==> src/rtl/microinstruction_pipe_if.sv <==
// Handshake and data bundle between the microinstruction sequencer, the
// C/T pipeline register and the execution datapath.
interface microinstruction_pipe_if #(
    parameter int C_WIDTH = 6,
    parameter int T_WIDTH = 7,
    parameter int DEPTH   = 3
) ();
    localparam int OCC_W = $clog2(DEPTH + 1);

    logic [C_WIDTH-1:0] C_in;
    logic [T_WIDTH-1:0] T_in;
    logic               in_valid;
    logic               in_ready;
    logic [C_WIDTH-1:0] C_out;
    logic [T_WIDTH-1:0] T_out;
    logic               out_valid;
    logic               out_ready;
    logic               flush;
    logic [OCC_W-1:0]   occupancy;

    // Drives the pipe: sequencer side plus consumer ready and flush.
    modport master (
        output C_in, T_in, in_valid, out_ready, flush,
        input  in_ready, C_out, T_out, out_valid, occupancy
    );

    // The pipe itself.
    modport slave (
        input  C_in, T_in, in_valid, out_ready, flush,
        output in_ready, C_out, T_out, out_valid, occupancy
    );
endinterface

==> src/rtl/microinstruction_pipe.sv <==
// Multi-stage C/T microinstruction pipeline register with per-stage valid
// bits, bubble-collapsing valid/ready handshake and synchronous flush.
// Empty or squashed stages always carry NOP_C/NOP_T, never stale data.
module microinstruction_pipe #(
    parameter int                 C_WIDTH = 6,
    parameter int                 T_WIDTH = 7,
    parameter int                 DEPTH   = 3,
    parameter logic [C_WIDTH-1:0] NOP_C   = '0,
    parameter logic [T_WIDTH-1:0] NOP_T   = '0
) (
    input  logic                   clock,
    input  logic                   reset,
    microinstruction_pipe_if.slave bus
);
    localparam int OCC_W = $clog2(DEPTH + 1);

    logic [DEPTH-1:0]              valid_q, valid_d;
    logic [DEPTH-1:0][C_WIDTH-1:0] c_q, c_d;
    logic [DEPTH-1:0][T_WIDTH-1:0] t_q, t_d;
    logic [OCC_W-1:0]              occ_q, occ_d;

    logic [DEPTH:0] rdy_s;
    logic           in_ready_s;
    logic           in_xfer_s;
    logic           out_xfer_s;

    // Ready chain from the consumer back to the input; a stage can load when
    // it is empty or when everything downstream of it is moving.
    always_comb begin
        rdy_s        = '0;
        rdy_s[DEPTH] = bus.out_ready;
        for (int k = DEPTH - 1; k >= 0; k--) begin
            rdy_s[k] = ~valid_q[k] | rdy_s[k+1];
        end
        in_ready_s = rdy_s[0] & ~bus.flush & ~reset;
        in_xfer_s  = bus.in_valid & in_ready_s;
        out_xfer_s = valid_q[DEPTH-1] & bus.out_ready;
    end

    // Next-state for every stage and the occupancy counter.
    always_comb begin
        valid_d = valid_q;
        c_d     = c_q;
        t_d     = t_q;
        occ_d   = occ_q;
        if (bus.flush) begin
            valid_d = '0;
            for (int k = 0; k < DEPTH; k++) begin
                c_d[k] = NOP_C;
                t_d[k] = NOP_T;
            end
            occ_d = '0;
        end else begin
            // Stage 0 takes the incoming microinstruction, or a NOP bubble.
            if (rdy_s[0]) begin
                valid_d[0] = in_xfer_s;
                c_d[0]     = in_xfer_s ? bus.C_in : NOP_C;
                t_d[0]     = in_xfer_s ? bus.T_in : NOP_T;
            end else begin
                valid_d[0] = valid_q[0];
                c_d[0]     = c_q[0];
                t_d[0]     = t_q[0];
            end
            // Later stages copy their predecessor; invalid ones already hold NOP.
            for (int k = 1; k < DEPTH; k++) begin
                if (rdy_s[k]) begin
                    valid_d[k] = valid_q[k-1];
                    c_d[k]     = c_q[k-1];
                    t_d[k]     = t_q[k-1];
                end else begin
                    valid_d[k] = valid_q[k];
                    c_d[k]     = c_q[k];
                    t_d[k]     = t_q[k];
                end
            end
            occ_d = occ_q + OCC_W'(in_xfer_s) - OCC_W'(out_xfer_s);
        end
    end

    // State registers with synchronous active-high reset to the empty pipe.
    always_ff @(posedge clock) begin
        if (reset) begin
            valid_q <= '0;
            for (int k = 0; k < DEPTH; k++) begin
                c_q[k] <= NOP_C;
                t_q[k] <= NOP_T;
            end
            occ_q <= '0;
        end else begin
            valid_q <= valid_d;
            c_q     <= c_d;
            t_q     <= t_d;
            occ_q   <= occ_d;
        end
    end

    // Outputs come straight from the last stage registers.
    assign bus.in_ready  = in_ready_s;
    assign bus.C_out     = c_q[DEPTH-1];
    assign bus.T_out     = t_q[DEPTH-1];
    assign bus.out_valid = valid_q[DEPTH-1];
    assign bus.occupancy = occ_q;
endmodule

==> src/flat_wrapper.sv <==
// flat-port wrapper written by rule: the top's interface ports become plain ports
module microinstruction_pipe_flat 
#(
    parameter int                 C_WIDTH = 6,
    parameter int                 T_WIDTH = 7,
    parameter int                 DEPTH   = 3,
    parameter logic [C_WIDTH-1:0] NOP_C   = '0,
    parameter logic [T_WIDTH-1:0] NOP_T   = '0
)
  (clock, reset, bus_C_in, bus_T_in, bus_in_valid, bus_out_ready, bus_flush, bus_in_ready, bus_C_out, bus_T_out, bus_out_valid, bus_occupancy);
  microinstruction_pipe_if #(.C_WIDTH(C_WIDTH), .T_WIDTH(T_WIDTH), .DEPTH(DEPTH)) bus_i ();
  input  logic clock;
  input  logic reset;
  input wire logic [$bits(bus_i.C_in)-1:0] bus_C_in;
  input wire logic [$bits(bus_i.T_in)-1:0] bus_T_in;
  input wire logic [$bits(bus_i.in_valid)-1:0] bus_in_valid;
  input wire logic [$bits(bus_i.out_ready)-1:0] bus_out_ready;
  input wire logic [$bits(bus_i.flush)-1:0] bus_flush;
  output wire logic [$bits(bus_i.in_ready)-1:0] bus_in_ready;
  output wire logic [$bits(bus_i.C_out)-1:0] bus_C_out;
  output wire logic [$bits(bus_i.T_out)-1:0] bus_T_out;
  output wire logic [$bits(bus_i.out_valid)-1:0] bus_out_valid;
  output wire logic [$bits(bus_i.occupancy)-1:0] bus_occupancy;
  assign bus_i.C_in = bus_C_in;
  assign bus_i.T_in = bus_T_in;
  assign bus_i.in_valid = bus_in_valid;
  assign bus_i.out_ready = bus_out_ready;
  assign bus_i.flush = bus_flush;
  assign bus_in_ready = bus_i.in_ready;
  assign bus_C_out = bus_i.C_out;
  assign bus_T_out = bus_i.T_out;
  assign bus_out_valid = bus_i.out_valid;
  assign bus_occupancy = bus_i.occupancy;
  microinstruction_pipe #(.C_WIDTH(C_WIDTH), .T_WIDTH(T_WIDTH), .DEPTH(DEPTH), .NOP_C(NOP_C), .NOP_T(NOP_T)) u_core (.clock(clock), .reset(reset), .bus(bus_i));
endmodule
==> config.mk <==
export PLATFORM = asap7
export DESIGN_NAME = microinstruction_pipe_flat
export DESIGN_NICKNAME = d
export VERILOG_FILES = /design/src/rtl/microinstruction_pipe_if.sv /design/src/rtl/microinstruction_pipe.sv /design/src/flat_wrapper.sv
export SDC_FILE = /design/constraint.sdc
export NUM_CORES = 1
export LEC_CHECK = 0
export CORE_MARGIN = 1.2
export CORE_UTILIZATION = 60
export CORNER = WC
export CTS_CLUSTER_DIAMETER = 50
export DETAILED_ROUTE_END_ITERATION = 7
export DONT_BUFFER_PORTS = 1
export PLACE_DENSITY = 0.9
export RECOVER_POWER = 100
export SLEW_MARGIN = 40
export SYNTH_ARGS = -nofsm -noshare
export SYNTH_HDL_FRONTEND = slang
export SYNTH_SLANG_ARGS = --single-unit
==> constraint.sdc <==
# times in ps, capacitances in fF
create_clock -name clock -period 800 [get_ports clock]
set_input_delay 120 -clock clock [delete_from_list [all_inputs] [get_ports clock]]
set_output_delay 120 -clock clock [all_outputs]
set_load 1 [all_outputs]
==> asap7_excerpts/config.mk <==
# Excerpt of asap7/config.mk
# A value set with ?= is a default, which the design's own settings replace.
export DONT_USE_CELLS          = *x1p*_ASAP7* *xp*_ASAP7*
export DONT_USE_CELLS          += SDF* ICG*
export IO_PLACER_H             ?= M4
export IO_PLACER_V             ?= M5
export PLACE_DENSITY ?= 0.60
export MIN_ROUTING_LAYER       ?= M2
export MIN_CLK_ROUTING_LAYER   ?= M4
export MAX_ROUTING_LAYER       ?= M7
==> asap7_excerpts/tech.lef <==
# Excerpt of asap7/lef/asap7_tech_1x_201209.lef
LAYER M2
  TYPE ROUTING ;
  DIRECTION HORIZONTAL ;
  WIDTH 0.018 ;
  PITCH 0.045 0.036 ;
END M2
LAYER M3
  TYPE ROUTING ;
  DIRECTION VERTICAL ;
  PITCH 0.036 ;
  WIDTH 0.018 ;
END M3
LAYER M4
  TYPE ROUTING ;
  DIRECTION HORIZONTAL ;
  PITCH 0.048 ;
  WIDTH 0.024 ;
END M4
LAYER M5
  TYPE ROUTING ;
  DIRECTION VERTICAL ;
  PITCH 0.048 ;
  WIDTH 0.024 ;
END M5
LAYER M6
  TYPE ROUTING ;
  DIRECTION HORIZONTAL ;
  PITCH 0.064 ;
  WIDTH 0.032 ;
END M6
LAYER M7
  TYPE ROUTING ;
  DIRECTION VERTICAL ;
  PITCH 0.064 ;
  WIDTH 0.032 ;
  TYPE ROUTING ;
  DIRECTION VERTICAL ;
END M7
# Excerpt of asap7/lef/asap7sc7p5t_28_R_1x_220121a.lef
SITE asap7sc7p5t
  CLASS CORE ;
  SIZE 0.054 BY 0.270 ;
END asap7sc7p5t
==> asap7_excerpts/setRC.tcl <==
# Excerpt of asap7/setRC.tcl
# Resistance in kohm and capacitance in fF, per um of wire. Final timing uses extracted values instead.
set_layer_rc -layer M2 -resistance 4.62311E-02 -capacitance 1.84542E-01
set_layer_rc -layer M3 -resistance 3.63251E-02 -capacitance 1.53955E-01
set_layer_rc -layer M4 -resistance 2.03083E-02 -capacitance 1.89434E-01
set_layer_rc -layer M5 -resistance 1.93005E-02 -capacitance 1.71593E-01
set_layer_rc -layer M6 -resistance 1.18619E-02 -capacitance 1.76146E-01
set_layer_rc -layer M7 -resistance 1.25311E-02 -capacitance 1.47030E-01
set_wire_rc -signal -resistance 3.23151E-02 -capacitance 1.73323E-01
set_wire_rc -clock -resistance 5.13971E-02 -capacitance 1.44549E-01
==> asap7_excerpts/cells.lib <==
/* An excerpt, not the whole library; the values are those that the flow read. Cells: for some kinds
   of gate, the type with the most total area after synthesis of the first run. Some cells of the
   worst setup path after layout of the first run are included. Some of that path's arcs have their
   delay table, with only the index points near the path's slews and loads. All files have the units
   and conditions of the first. Other cells, attributes and tables are omitted. */
/* asap7/lib/NLDM/asap7sc7p5t_INVBUF_RVT_SS_nldm_220122.lib.gz */
library (asap7sc7p5t_INVBUF_RVT_SS_nldm_211120) {
  delay_model : table_lookup;
  capacitive_load_unit (1,ff);
  leakage_power_unit : "1pW";
  time_unit : "1ps";
  voltage_unit : "1V";
  nom_temperature : 100;
  nom_voltage : 0.63;
  operating_conditions (PVT_0P63V_100C) {
    process : 1;
    temperature : 100;
    voltage : 0.63;
  }
  lu_table_template (delay_template_7x7_x1) {
    variable_1 : input_net_transition;
    variable_2 : total_output_net_capacitance;
  }
  cell (BUFx2_ASAP7_75t_R) {
    area : 0.0729;
    leakage_power () {
      value : 1885.9;
    }
    pin (Y) {
      direction : output;
      function : "A";
      timing () {
        related_pin : "A";
        timing_sense : positive_unate;
        timing_type : combinational;
        cell_fall (delay_template_7x7_x1) {
          index_1 ("40, 80");
          index_2 ("5.76, 11.52");
          values ( \
            "52.5143, 66.8659", \
            "64.2226, 78.8034" \
          );
        }
      }
    }
    pin (A) {
      direction : input;
      capacitance : 0.5065;
    }
  }
}
/* asap7/lib/NLDM/asap7sc7p5t_OA_RVT_SS_nldm_211120.lib.gz */
library (asap7sc7p5t_OA_RVT_SS_nldm_211120) {
  cell (OA211x2_ASAP7_75t_R) {
    area : 0.11664;
    leakage_power () {
      value : 2244.72;
    }
    pin (Y) {
      direction : output;
      function : "(A1 * B * C) + (A2 * B * C)";
    }
    pin (A1) {
      direction : input;
      capacitance : 0.452518;
    }
    pin (A2) {
      direction : input;
      capacitance : 0.481403;
    }
    pin (B) {
      direction : input;
      capacitance : 0.364942;
    }
    pin (C) {
      direction : input;
      capacitance : 0.375156;
    }
  }
}
/* asap7/lib/NLDM/asap7sc7p5t_SEQ_RVT_SS_nldm_220123.lib */
library (asap7sc7p5t_SEQ_RVT_SS_nldm_220123) {
  lu_table_template (delay_template_7x7) {
    variable_1 : input_net_transition;
    variable_2 : total_output_net_capacitance;
  }
  cell (DFFHQNx1_ASAP7_75t_R) {
    area : 0.2916;
    leakage_power () {
      value : 3148.24;
    }
    pin (QN) {
      direction : output;
      function : "IQN";
      timing () {
        related_pin : "CLK";
        timing_sense : non_unate;
        timing_type : rising_edge;
        cell_fall (delay_template_7x7) {
          index_1 ("20, 40, 80");
          index_2 ("1.44, 2.88");
          values ( \
            "82.6789, 95.7604", \
            "89.5065, 102.591", \
            "100.137, 113.216" \
          );
        }
      }
    }
    pin (CLK) {
      direction : input;
      capacitance : 0.446638;
    }
    pin (D) {
      direction : input;
      capacitance : 0.524726;
    }
    ff (IQN,IQNN) {
      clocked_on : "CLK";
      next_state : "!D";
    }
  }
}
/* asap7/lib/NLDM/asap7sc7p5t_SIMPLE_RVT_SS_nldm_211120.lib.gz */
library (asap7sc7p5t_SIMPLE_RVT_SS_nldm_211120) {
  lu_table_template (delay_template_7x7_x1) {
    variable_1 : input_net_transition;
    variable_2 : total_output_net_capacitance;
  }
  cell (AND2x2_ASAP7_75t_R) {
    area : 0.08748;
    pin (Y) {
      direction : output;
      function : "(A * B)";
      timing () {
        related_pin : "A";
        timing_sense : positive_unate;
        timing_type : combinational;
        cell_fall (delay_template_7x7_x1) {
          index_1 ("40, 80, 160");
          index_2 ("1.44, 2.88");
          values ( \
            "42.3114, 47.0452", \
            "54.4402, 59.4088", \
            "70.7507, 76.2048" \
          );
        }
      }
    }
    pin (A) {
      direction : input;
      capacitance : 0.447496;
    }
    pin (B) {
      direction : input;
      capacitance : 0.490388;
    }
  }
  cell (NAND2x1_ASAP7_75t_R) {
    area : 0.08748;
    leakage_power () {
      value : 1019.9;
    }
    pin (Y) {
      direction : output;
      function : "(!A) + (!B)";
    }
    pin (A) {
      direction : input;
      capacitance : 0.924899;
    }
    pin (B) {
      direction : input;
      capacitance : 0.924444;
    }
  }
  cell (OR4x2_ASAP7_75t_R) {
    area : 0.11664;
    pin (Y) {
      direction : output;
      function : "(A) + (B) + (C) + (D)";
      timing () {
        related_pin : "A";
        timing_sense : positive_unate;
        timing_type : combinational;
        cell_fall (delay_template_7x7_x1) {
          index_1 ("20, 40, 80");
          index_2 ("2.88, 5.76");
          values ( \
            "73.6325, 85.0577", \
            "78.1117, 89.5411", \
            "89.0132, 100.281" \
          );
        }
      }
    }
    pin (A) {
      direction : input;
      capacitance : 0.552405;
    }
    pin (B) {
      direction : input;
      capacitance : 0.507768;
    }
    pin (C) {
      direction : input;
      capacitance : 0.505396;
    }
    pin (D) {
      direction : input;
      capacitance : 0.523285;
    }
  }
}
# --- Cells and area after synthesis of the first run, for the excerpt's cell types ---
synth_cell_usage:
  columns: ["cell_type", "n", "area_um2"]
  rows:
  - ["DFFHQNx1", 44, 12.830]
  - ["OA211x2", 26, 3.033]
  - ["BUFx2", 36, 2.624]
  - ["NAND2x1", 27, 2.362]
  - ["AND2x2", 2, 0.175]
  - ["OR4x2", 1, 0.117]
  - ["other types (17)", 101, 8.471]
  - ["total", 237, 29.612]

# --- Worst setup path after layout of the first run, arc by arc ---
# Loads are pin plus wire capacitance. Wire resistance can move a delay away from a plain table lookup.
layout_launch:
  kind: "register to output"
  launch_clock_arrival_ps: 78.5
layout_path_arcs:
  columns: ["cell_type", "arc", "edge_in_out", "input_wire_delay_ps", "input_transition_ps", "load_cap_fF", "arc_delay_ps"]
  rows:
  - ["DFFHQNx1", "CLK to QN", "rise to fall", 0.0, 54.6, 2.86, 106.2]
  - ["OR4x2", "A to Y", "fall to fall", 0.1, 54.9, 3.79, 85.6]
  - ["BUFx2", "A to Y", "fall to fall", 0.3, 41.4, 9.79, 62.4]
  - ["BUFx2", "A to Y", "fall to fall", 1.2, 58.8, 10.74, 69.6]
  - ["AND2x2", "A to Y", "fall to fall", 0.8, 64.6, 1.23, 49.0]
layout_path_end:
  arrival_ps: 453.8
  t_required_ps: 680.0
  setup_slack_ps: 226.2

==> impl_metrics.ini, run 1 <==
[outcome]
status = finished, violations left
violations = max-slew violations

[sta]
finalClockSkew_ps = 6.33
max_freq_ghz = 1.74
setup_viol = 0
slew_headroom = -0.0289
hold-worst-slack_ps = 44.1
tightest_slew_ps = 329
period_needed_ps = 574
fin_crit_sh = 0.717
tns_ps = 0
finalHoldViolCount = 0
maxSlewViolCount = 27
rsz0062_at_grt = false

[routing]
vias_per_cell = 6.00
wirelength_um = 351
drt-wirelength-per-cell_um = 1.40
vias = 1500
dr.pass1.iters = 4
drc = 0
drtIter0Drc = 50
ant_nets = 0

[yosys]
syn_nets = 255
ys_seq_area_frac = 0.433
synthXorXnorAreaFrac = 0.0108
avgSynthCellArea_um2 = 0.125
yosysWarningCount = 1
yosysUniqueCellTypes = 23
synth-seq-cells = 44
synth_compound_area_frac = 0.162
syn_inst = 237
syn_area_um2 = 29.6
synth_comb_area_leader = buffers and inverters
synthSimpleGateAreaFrac = 0.195
synth_adder_area_share = 0

[global_routing]
gr-usage-m3 = 0.0778
first_global_vias = 1320
grt_max_degree = 30
grt_pass1_wl_um = 587
grtUsageTotal = 0.0515
grt_overflow_total = 0
use_m4 = 0.0222
m2_usage = 0.125
busiest_layer = M2

[place]
io_buffers = 0
routabilityCongestion = 0.486
hpwl_um = 261

[finish]
n_antenna_cell = 0
area_growth_syn_to_layout_pct = -6.06
layout-drive-gt1-share = 0.315
final_nets = 217

[power]
pwr_density_cell_nw_per_um2 = 2970
leakage_uw = 0.333
ir_drop_uv = 744

[cts]
cts_repair_resize_count = 0
cts_tree = done
clkSinkCount = 44
postCtsSetupBuffers = 0
cts_root_buf = BUFx2
clock_path_buffers = 2
cts_buffers = 5
htreeDepth = 2
path_clk_slew_ps = 55
insertion_delay_ps = 80
hold_buffers = 0

[critical_path]
worstPathRequired_ps = 680
cpMostUsedCell = BUFx2
cp-start-kind = register
cpPeakStageDelay_ps = 106
worst_setup_path_end_kind = output pin
crit_chain = OR4x2 > BUFx2 > BUFx2 > AND2x2
rrSetupSlack_ps = 395
path_max_fanout = 13
slowest_stage = DFFHQNx1
crit_type = reg -> out
critPathArrivalTime_ps = 454

[die]
rows = 25
dieArea_um2 = 88.8
fp.coreArea_um2 = 47.0
boundaryPins = 35
die_w_um = 9.43
die_h_um = 9.43
initial_core_util = 0.630

[run]
drv_cap = 0

[min_path]
hold_class = in -> reg
## per-stage QoR
| stage | total power (uW) | cell area (um2) | std cells | setup WS, ps | util |
|---|---|---|---|---|---|
| 2_1_floorplan | 59.0 | 29.6 | 237 | 380 | - |
| 3_3_place_gp | 58.6 | 26.8 | 237 | 352 | 0.570 |
| 3_5_place_dp | 58.9 | 27.1 | 240 | 352 | 0.576 |
| 4_1_cts | 82.8 | 27.8 | 248 | 266 | 0.592 |
| 5_1_grt | 84.5 | 27.8 | 250 | 206 | 0.592 |
| 6_report | 82.5 | 27.8 | 250 | 226 | 0.592 |
## state kept, by name, summed over array words and instances (netlist names)
name	flops
u_core.t_q	14
u_core.c_q	12
u_core.bus.T_out	7
u_core.bus.C_out	6
u_core.valid_q	3
u_core.bus.occupancy	2
## power breakdown
group          switching [uW]  internal [uW]  total, uW
clock                    15.4           10.5       25.9
combinational            1.70           2.24       4.16
sequential              0.556           51.8       52.5
total                    17.6           64.6       82.5
## kinds of logic (layout without fill, tap and decap cells)
kind of cell	count (synthesis)	after routing
DFF	44	44
xor gates and xnor gates	2	2
AOI/OAI and AO/OA	43	43
and+or+nand+nor	64	64
buffers and inverters	84	47
## metal layers
layer,vias up,wire (um)
M7,-,0
M6,0,0
M5,0,20
M4,18,30
M3,68,131
M2,774,168
M1,640,-
## layout by cell type (no fill, tap or decap), drive strengths merged, types with 3 or more instances in the layout
| master | count |
|---|---|
| OA21 | 14 |
| BUF | 14 |
| DFFHQN | 44 |
| OA211 | 26 |
| NOR2 | 15 |
| NAND2 | 27 |
| INV | 33 |
| AND2 | 3 |
| AND3 | 15 |
## Yosys cell counts
cell type | instances | area (um2)
OAI21x1 | 1 | 0.117
AND2x2 | 2 | 0.175
AND4x1 | 1 | 0.102
INVx2 | 2 | 0.117
BUFx4f | 2 | 0.233
OR3x1 | 2 | 0.175
OR4x2 | 1 | 0.117
DFFHQNx1 | 44 | 12.8
BUFx2 | 36 | 2.62
AND3x2 | 2 | 0.204
AOI21x1 | 2 | 0.233
BUFx12f | 1 | 0.262
XNOR2x2 | 2 | 0.321
NAND2x1 | 27 | 2.36
AND2x4 | 1 | 0.146
INVx1 | 30 | 1.31
NOR2x1 | 14 | 1.22
OA21x2 | 14 | 1.43
OA211x2 | 26 | 3.03
BUFx6f | 3 | 0.437
AND3x1 | 13 | 1.14
NOR2x2 | 1 | 0.146
BUFx3 | 10 | 0.875
## cell type report
| class | count | area [um2] |
|---|---|---|
| Timing Repair Buffer | 7 | 0.612 |
| Multi-Input combinational cell | 109 | 10.8 |
| Inverter | 32 | 1.40 |
| Clock inverter | 1 | 0.0729 |
| Clock buffer | 7 | 0.642 |
| Sequential cell | 44 | 12.8 |
| Tap cell | 50 | 1.46 |
| Fill cell | 263 | 19.2 |
## critical path: cells and delay by family, from the launching register on
| kind | cells | cell delay [ps] |
|---|---|---|
| and+or+nand+nor | 2 | 135 |
| buffers and inverters | 2 | 132 |
| DFF | 1 | 106 |
## worst paths after layout
check | depth (start not counted) | from | to
setup / recovery | 4 | u_core.valid_q[2] | bus_in_ready
hold / removal | 2 | bus_in_valid | u_core.valid_q[0]
setup reg to reg | 6 | u_core.valid_q[2] | u_core.bus.occupancy[1]
hold reg to reg | 1 | u_core.valid_q[0] | u_core.valid_q[1]
Power figures use the tool's default switching activity.
==> run 2, diff against run 1 <==
clock period = 530 ps   (was 800 ps; I/O delays follow)
==> run 2 against run 1 <==
Net effect: the run now ends clean; routed wire length increased by 2.3%; critical path depth fell by 2; design area grew 0.42%; sequential power rose by 51%; clock-buffer cell count grew 1; worst setup slack worse by 140 ps; non-clock buffer count decreased by 1; first-iteration DRC count is 20% lower; die area unchanged; largest power group unchanged; highest routed layer unchanged.
==> impl_metrics.ini, run 2 (synthesis results as in run 1) <==
[outcome]
status = completed

[finish]
n_antenna_cell = 0
largest_register_ffs = 14
area_growth_syn_to_layout_pct = -5.66
final_cell_mix = DFFHQNx1, INVx1, NAND2x1, OA211x2
fin_area_um2 = 27.9
top_register = u_core.t_q
layout_commonest_cell = DFFHQNx1
layout-drive-gt1-share = 0.312
final_nets = 216

[routing]
vias_per_cell = 5.84
wirelength_um = 359
vias = 1455
drtIter0Drc = 40
dr.pass1.iters = 3
wl_m2_um = 160
drt-wirelength-per-cell_um = 1.44
wl_m3_um = 134
wl_m4_um = 42
ant_nets = 0
drc = 0

[critical_path]
cpPeakStageDelay_ps = 113
cp-start-kind = register
worst_setup_path_end_kind = output pin
path_buf_inv = 0
path_max_fanout = 15
worstPathRequired_ps = 451
crit_chain = OR4x1 > AND2x2
critPathArrivalTime_ps = 367
crit_type = reg -> out
rrSetupSlack_ps = 120
cpLargestDelayFamily = simple AND/OR/NAND/NOR gates
slowest_stage = OR4x1

[global_routing]
first_global_vias = 1372
grt_pass1_wl_um = 604
grtUsageTotal = 0.0525
grt_overflow_total = 0
grt_max_degree = 45

[die]
fp.coreArea_um2 = 47.0
die_w_um = 9.43
rows = 25
initial_core_util = 0.630
dieArea_um2 = 88.8
boundaryPins = 35
die_h_um = 9.43

[sta]
finalHoldViolCount = 0
period_needed_ps = 447
fin_crit_sh = 0.843
tns_ps = 0
rsz0062_at_grt = false
finalClockSkew_ps = 7.04
max_freq_ghz = 2.24
maxSlewViolCount = 0
setup_viol = 0
slew_headroom = 0.553
tightest_slew_ps = 143
fin_ws_ps = 83.4

[cts]
cts_buffers = 5
insertion_delay_ps = 81
cts_root_buf = BUFx2
path_clk_slew_ps = 56
cts_tree = done
cts_repair_resize_count = 0
clkSinkCount = 44
htreeDepth = 2
clock_path_buffers = 2

[power]
pwr_density_cell_nw_per_um2 = 4680
ir_drop_uv = 1350
leakage_uw = 0.335

[run]
drv_cap = 0

[place]
pre_cts_slack_ps = 144
routabilityCongestion = 0.491
io_buffers = 0
placed_cell_area_um2 = 26.9
hpwl_um = 259

[min_path]
hold_class = in -> reg
run 2: final timing paths:
check / depth (start not counted) / endpoint / startpoint
worst max-delay path: 2 / bus_in_ready / u_core.valid_q[2]
worst min-delay path: 2 / u_core.valid_q[2] / bus_out_ready
worst max register to register: 4 / u_core.c_q[1] / u_core.valid_q[2]
worst min register to register: 1 / u_core.valid_q[1] / u_core.valid_q[0]
run 2: power breakdown:
part | total [uW] | internal, uW | switching, uW
registers | 79.2 | 78.2 | 0.829
logic | 5.88 | 3.17 | 2.51
clock network | 45.8 | 22.6 | 23.2
run 2: layout make-up:
cell class | count | area (um2)
Multi-Input combinational cell | 109 | 10.9
Clock buffer | 8 | 0.889
Sequential cell | 44 | 12.8
Timing Repair Buffer | 6 | 0.452
Tap cell | 50 | 1.46
Inverter | 32 | 1.40
Fill cell | 249 | 19.1
run 2: layer usage:
layer | global-route usage | part of all wire
M7 | 0 | 0
M6 | 0 | 0
M5 | 0.0284 | 0.061
M4 | 0.0338 | 0.12
M3 | 0.0782 | 0.37
M2 | 0.121 | 0.45
run 2: timing repair:
action,CTS,global route
endpoints found under the hold margin,1,0
setup buffers,0,0
hold buffers,1,0
run 2: worst reg2reg max path, stage delays in order (launching register included):
cell	delay, ps
DFFHQNx1	111
OR4x1	91
BUFx2	105
AND3x1	52
OA21x2	31
run 2: through the flow:
| stage | total power (uW) | std cells | utilization | hold slack, ps |
|---|---|---|---|---|
| 5_1_grt | 134 | 249 | 0.594 | 11.6 |
| 3_3_place_gp | 88.3 | 238 | 0.571 | 76.6 |
| 6_report | 131 | 249 | 0.594 | 16.5 |
| 2_1_floorplan | 88.9 | 237 | - | 75.5 |
| 4_1_cts | 131 | 247 | 0.592 | 17.7 |
| 3_5_place_dp | 88.3 | 238 | 0.571 | 79.5 |
==> run 3, diff against run 2 <==
CORE_UTILIZATION = 56   (was 60)
PLACE_DENSITY = 0.89   (was 0.9)
clock period = 400 ps   (was 530 ps; I/O delays follow)
==> run 3 against run 2 <==
Net effect: first-iteration DRC count rose by 38%; worst setup slack worse by 75 ps; global-route usage rose by 0.20 points; clock skew is 1.3 ps higher; critical path depth rose by 5; cell count up 8.8%; sequential power up 33%; routed wire length up 7.8%; non-clock buffer count increased by 20; critical path type is now reg -> reg; critical endpoint is now u_core.bus.occupancy[1]; largest cell class unchanged.
==> impl_metrics.ini, run 3 (synthesis results as in run 1) <==
[die]
fp.coreArea_um2 = 50.4
rows = 26
boundaryPins = 35
die_w_um = 9.67
die_h_um = 9.67
initial_core_util = 0.587
dieArea_um2 = 93.5

[finish]
fin_area_um2 = 29.7
n_antenna_cell = 0
layout_commonest_cell = DFFHQNx1
final_cells = 271
area_growth_syn_to_layout_pct = 0.443
final_cell_mix = DFFHQNx1, INVx1, BUFx2, NAND2x1, OA211x2
final_nets = 236
layout-drive-gt1-share = 0.379
top_register = u_core.t_q
largest_register_ffs = 14

[power]
p_clk_frac = 0.367
seqPwrFrac = 0.577
leakage_uw = 0.367
p_comb_frac = 0.056
p_sw_uw = 39.9
total_power_uw = 182
p_sw_frac = 0.219
ir_drop_uv = 1370
p_int_uw = 142
pwr_density_cell_nw_per_um2 = 6120

[critical_path]
critPathArrivalTime_ps = 454
worst_setup_path_end_kind = register
path_buf_inv = 2
crit_type = reg -> reg
slowest_stage = DFFHQNx1
path_max_fanout = 3
cpPeakStageDelay_ps = 99
crit_chain = OR4x2 > BUFx2 > BUFx2 > AND2x4 > AND3x2 > OAI21x1 > AND3x2
r2r-end = u_core.bus.occupancy[1]
worstPathRequired_ps = 463
cpLargestDelayFamily = simple AND/OR/NAND/NOR gates
reg2regPathDepth = 7
timing.rr.start = u_core.valid_q[1]
rrSetupSlack_ps = 8
cp-start-kind = register

[global_routing]
grt_overflow_total = 0
busiest_layer = M2
grt_max_degree = 28
m2_usage = 0.128
grtUsageTotal = 0.0546
first_global_vias = 1402
use_m4 = 0.0279
gr-usage-m3 = 0.0914
grt_pass1_wl_um = 638

[sta]
hold-worst-slack_ps = 18.1
fin_ws_ps = 8.35
maxSlewViolCount = 0
finalHoldViolCount = 0
tightest_slew_ps = 169
max_freq_ghz = 2.55
finalClockSkew_ps = 8.36
period_needed_ps = 392
fin_crit_sh = 0.979
setup_viol = 0
slew_headroom = 0.471

[outcome]
status = completed

[cts]
cts_tree = done
cts_buffers = 5
insertion_delay_ps = 84
clkSinkCount = 44
path_clk_slew_ps = 65
clock_path_buffers = 2
htreeDepth = 2
cts_root_buf = BUFx2

[routing]
wirelength_um = 387
drt-wirelength-per-cell_um = 1.43
drtIter0Drc = 55
wl_m4_um = 34
drc = 0
vias_per_cell = 5.73
wl_m2_um = 174
ant_nets = 0
wl_m3_um = 160
dr.pass1.iters = 3
vias = 1554

[place]
dp_cells = 243
placed_cell_area_um2 = 27.2
io_buffers = 0
hpwl_um = 273
pre_cts_slack_ps = 52.9
routabilityCongestion = 0.489

[min_path]
hold_depth = 2
hold_end = u_core.bus.occupancy[1]
hp-start = bus_flush
hold_class = in -> reg

[run]
drv_cap = 0
run 3: cell count changes in the layout (fill, tap and decap cells not counted):
cell | previous run | this run
BUFx4f | 1 | 0
INVx3 | 0 | 1
BUFx24 | 0 | 1
OR4x2 | 0 | 1
BUFx10 | 2 | 0
BUFx3 | 1 | 0
BUFx12f | 0 | 1
INVx6 | 0 | 1
OR4x1 | 1 | 0
BUFx2 | 10 | 30
run 3: repair_timing:
item                                    4_1_cts  5_1_grt
setup buffers                                 3        2
gates cloned                                  1        0
endpoints found under the hold margin        14        0
hold buffers                                 14        0
resized for setup                             6        0
pin swaps                                     1        0
endpoints found under the setup margin        1        2
run 3: area by class of cell:
cell class                 instances  area [um2]
multi-input combinational        109        10.9
clock inverter                     2       0.190
sequential                        44        12.8
tap                               52        1.52
clock buffer                       6       0.802
timing repair buffer              26        2.08
fill                             252        20.7
inverter                          32        1.40
run 3: how the worst max path moves through the flow:
stage	start	endpoint	slack, ps	cells past startpoint
floorplan	u_core.valid_q[2]	bus_in_ready	56	4
global placement	u_core.valid_q[0]	bus_in_ready	56	3
detailed placement	u_core.valid_q[0]	bus_in_ready	53	3
CTS	u_core.valid_q[0]	u_core.bus.occupancy[1]	8	7
global route	u_core.valid_q[1]	u_core.bus.occupancy[1]	-0.2	7
finish	u_core.valid_q[1]	u_core.bus.occupancy[1]	8	7
run 3: routing by layer:
layer | vias up | part of all wire
M3 | 67 | 0.41
M2 | 792 | 0.45
M1 | 678 | -
M5 | 0 | 0.047
M4 | 17 | 0.088
M7 | - | 0
M6 | 0 | 0
run 3: power by group through the flow:
stage / registers, uW / logic (uW) / clock network [uW]
6_report: 105 / 10.2 / 66.7
5_1_grt: 105 / 10.8 / 70.6
4_1_cts: 105 / 10.1 / 67.4
3_5_place_dp: 109 / 7.82 / 0
3_3_place_gp: 109 / 7.75 / 0
2_1_floorplan: 109 / 8.39 / 0
run 3: metrics by stage:
step	utilization	TNS, ps
final	0.590	0
after global routing	0.590	-0.184
after CTS	0.588	0
after detailed placement	0.539	0
after global placement	0.539	0
after floorplan	-	0
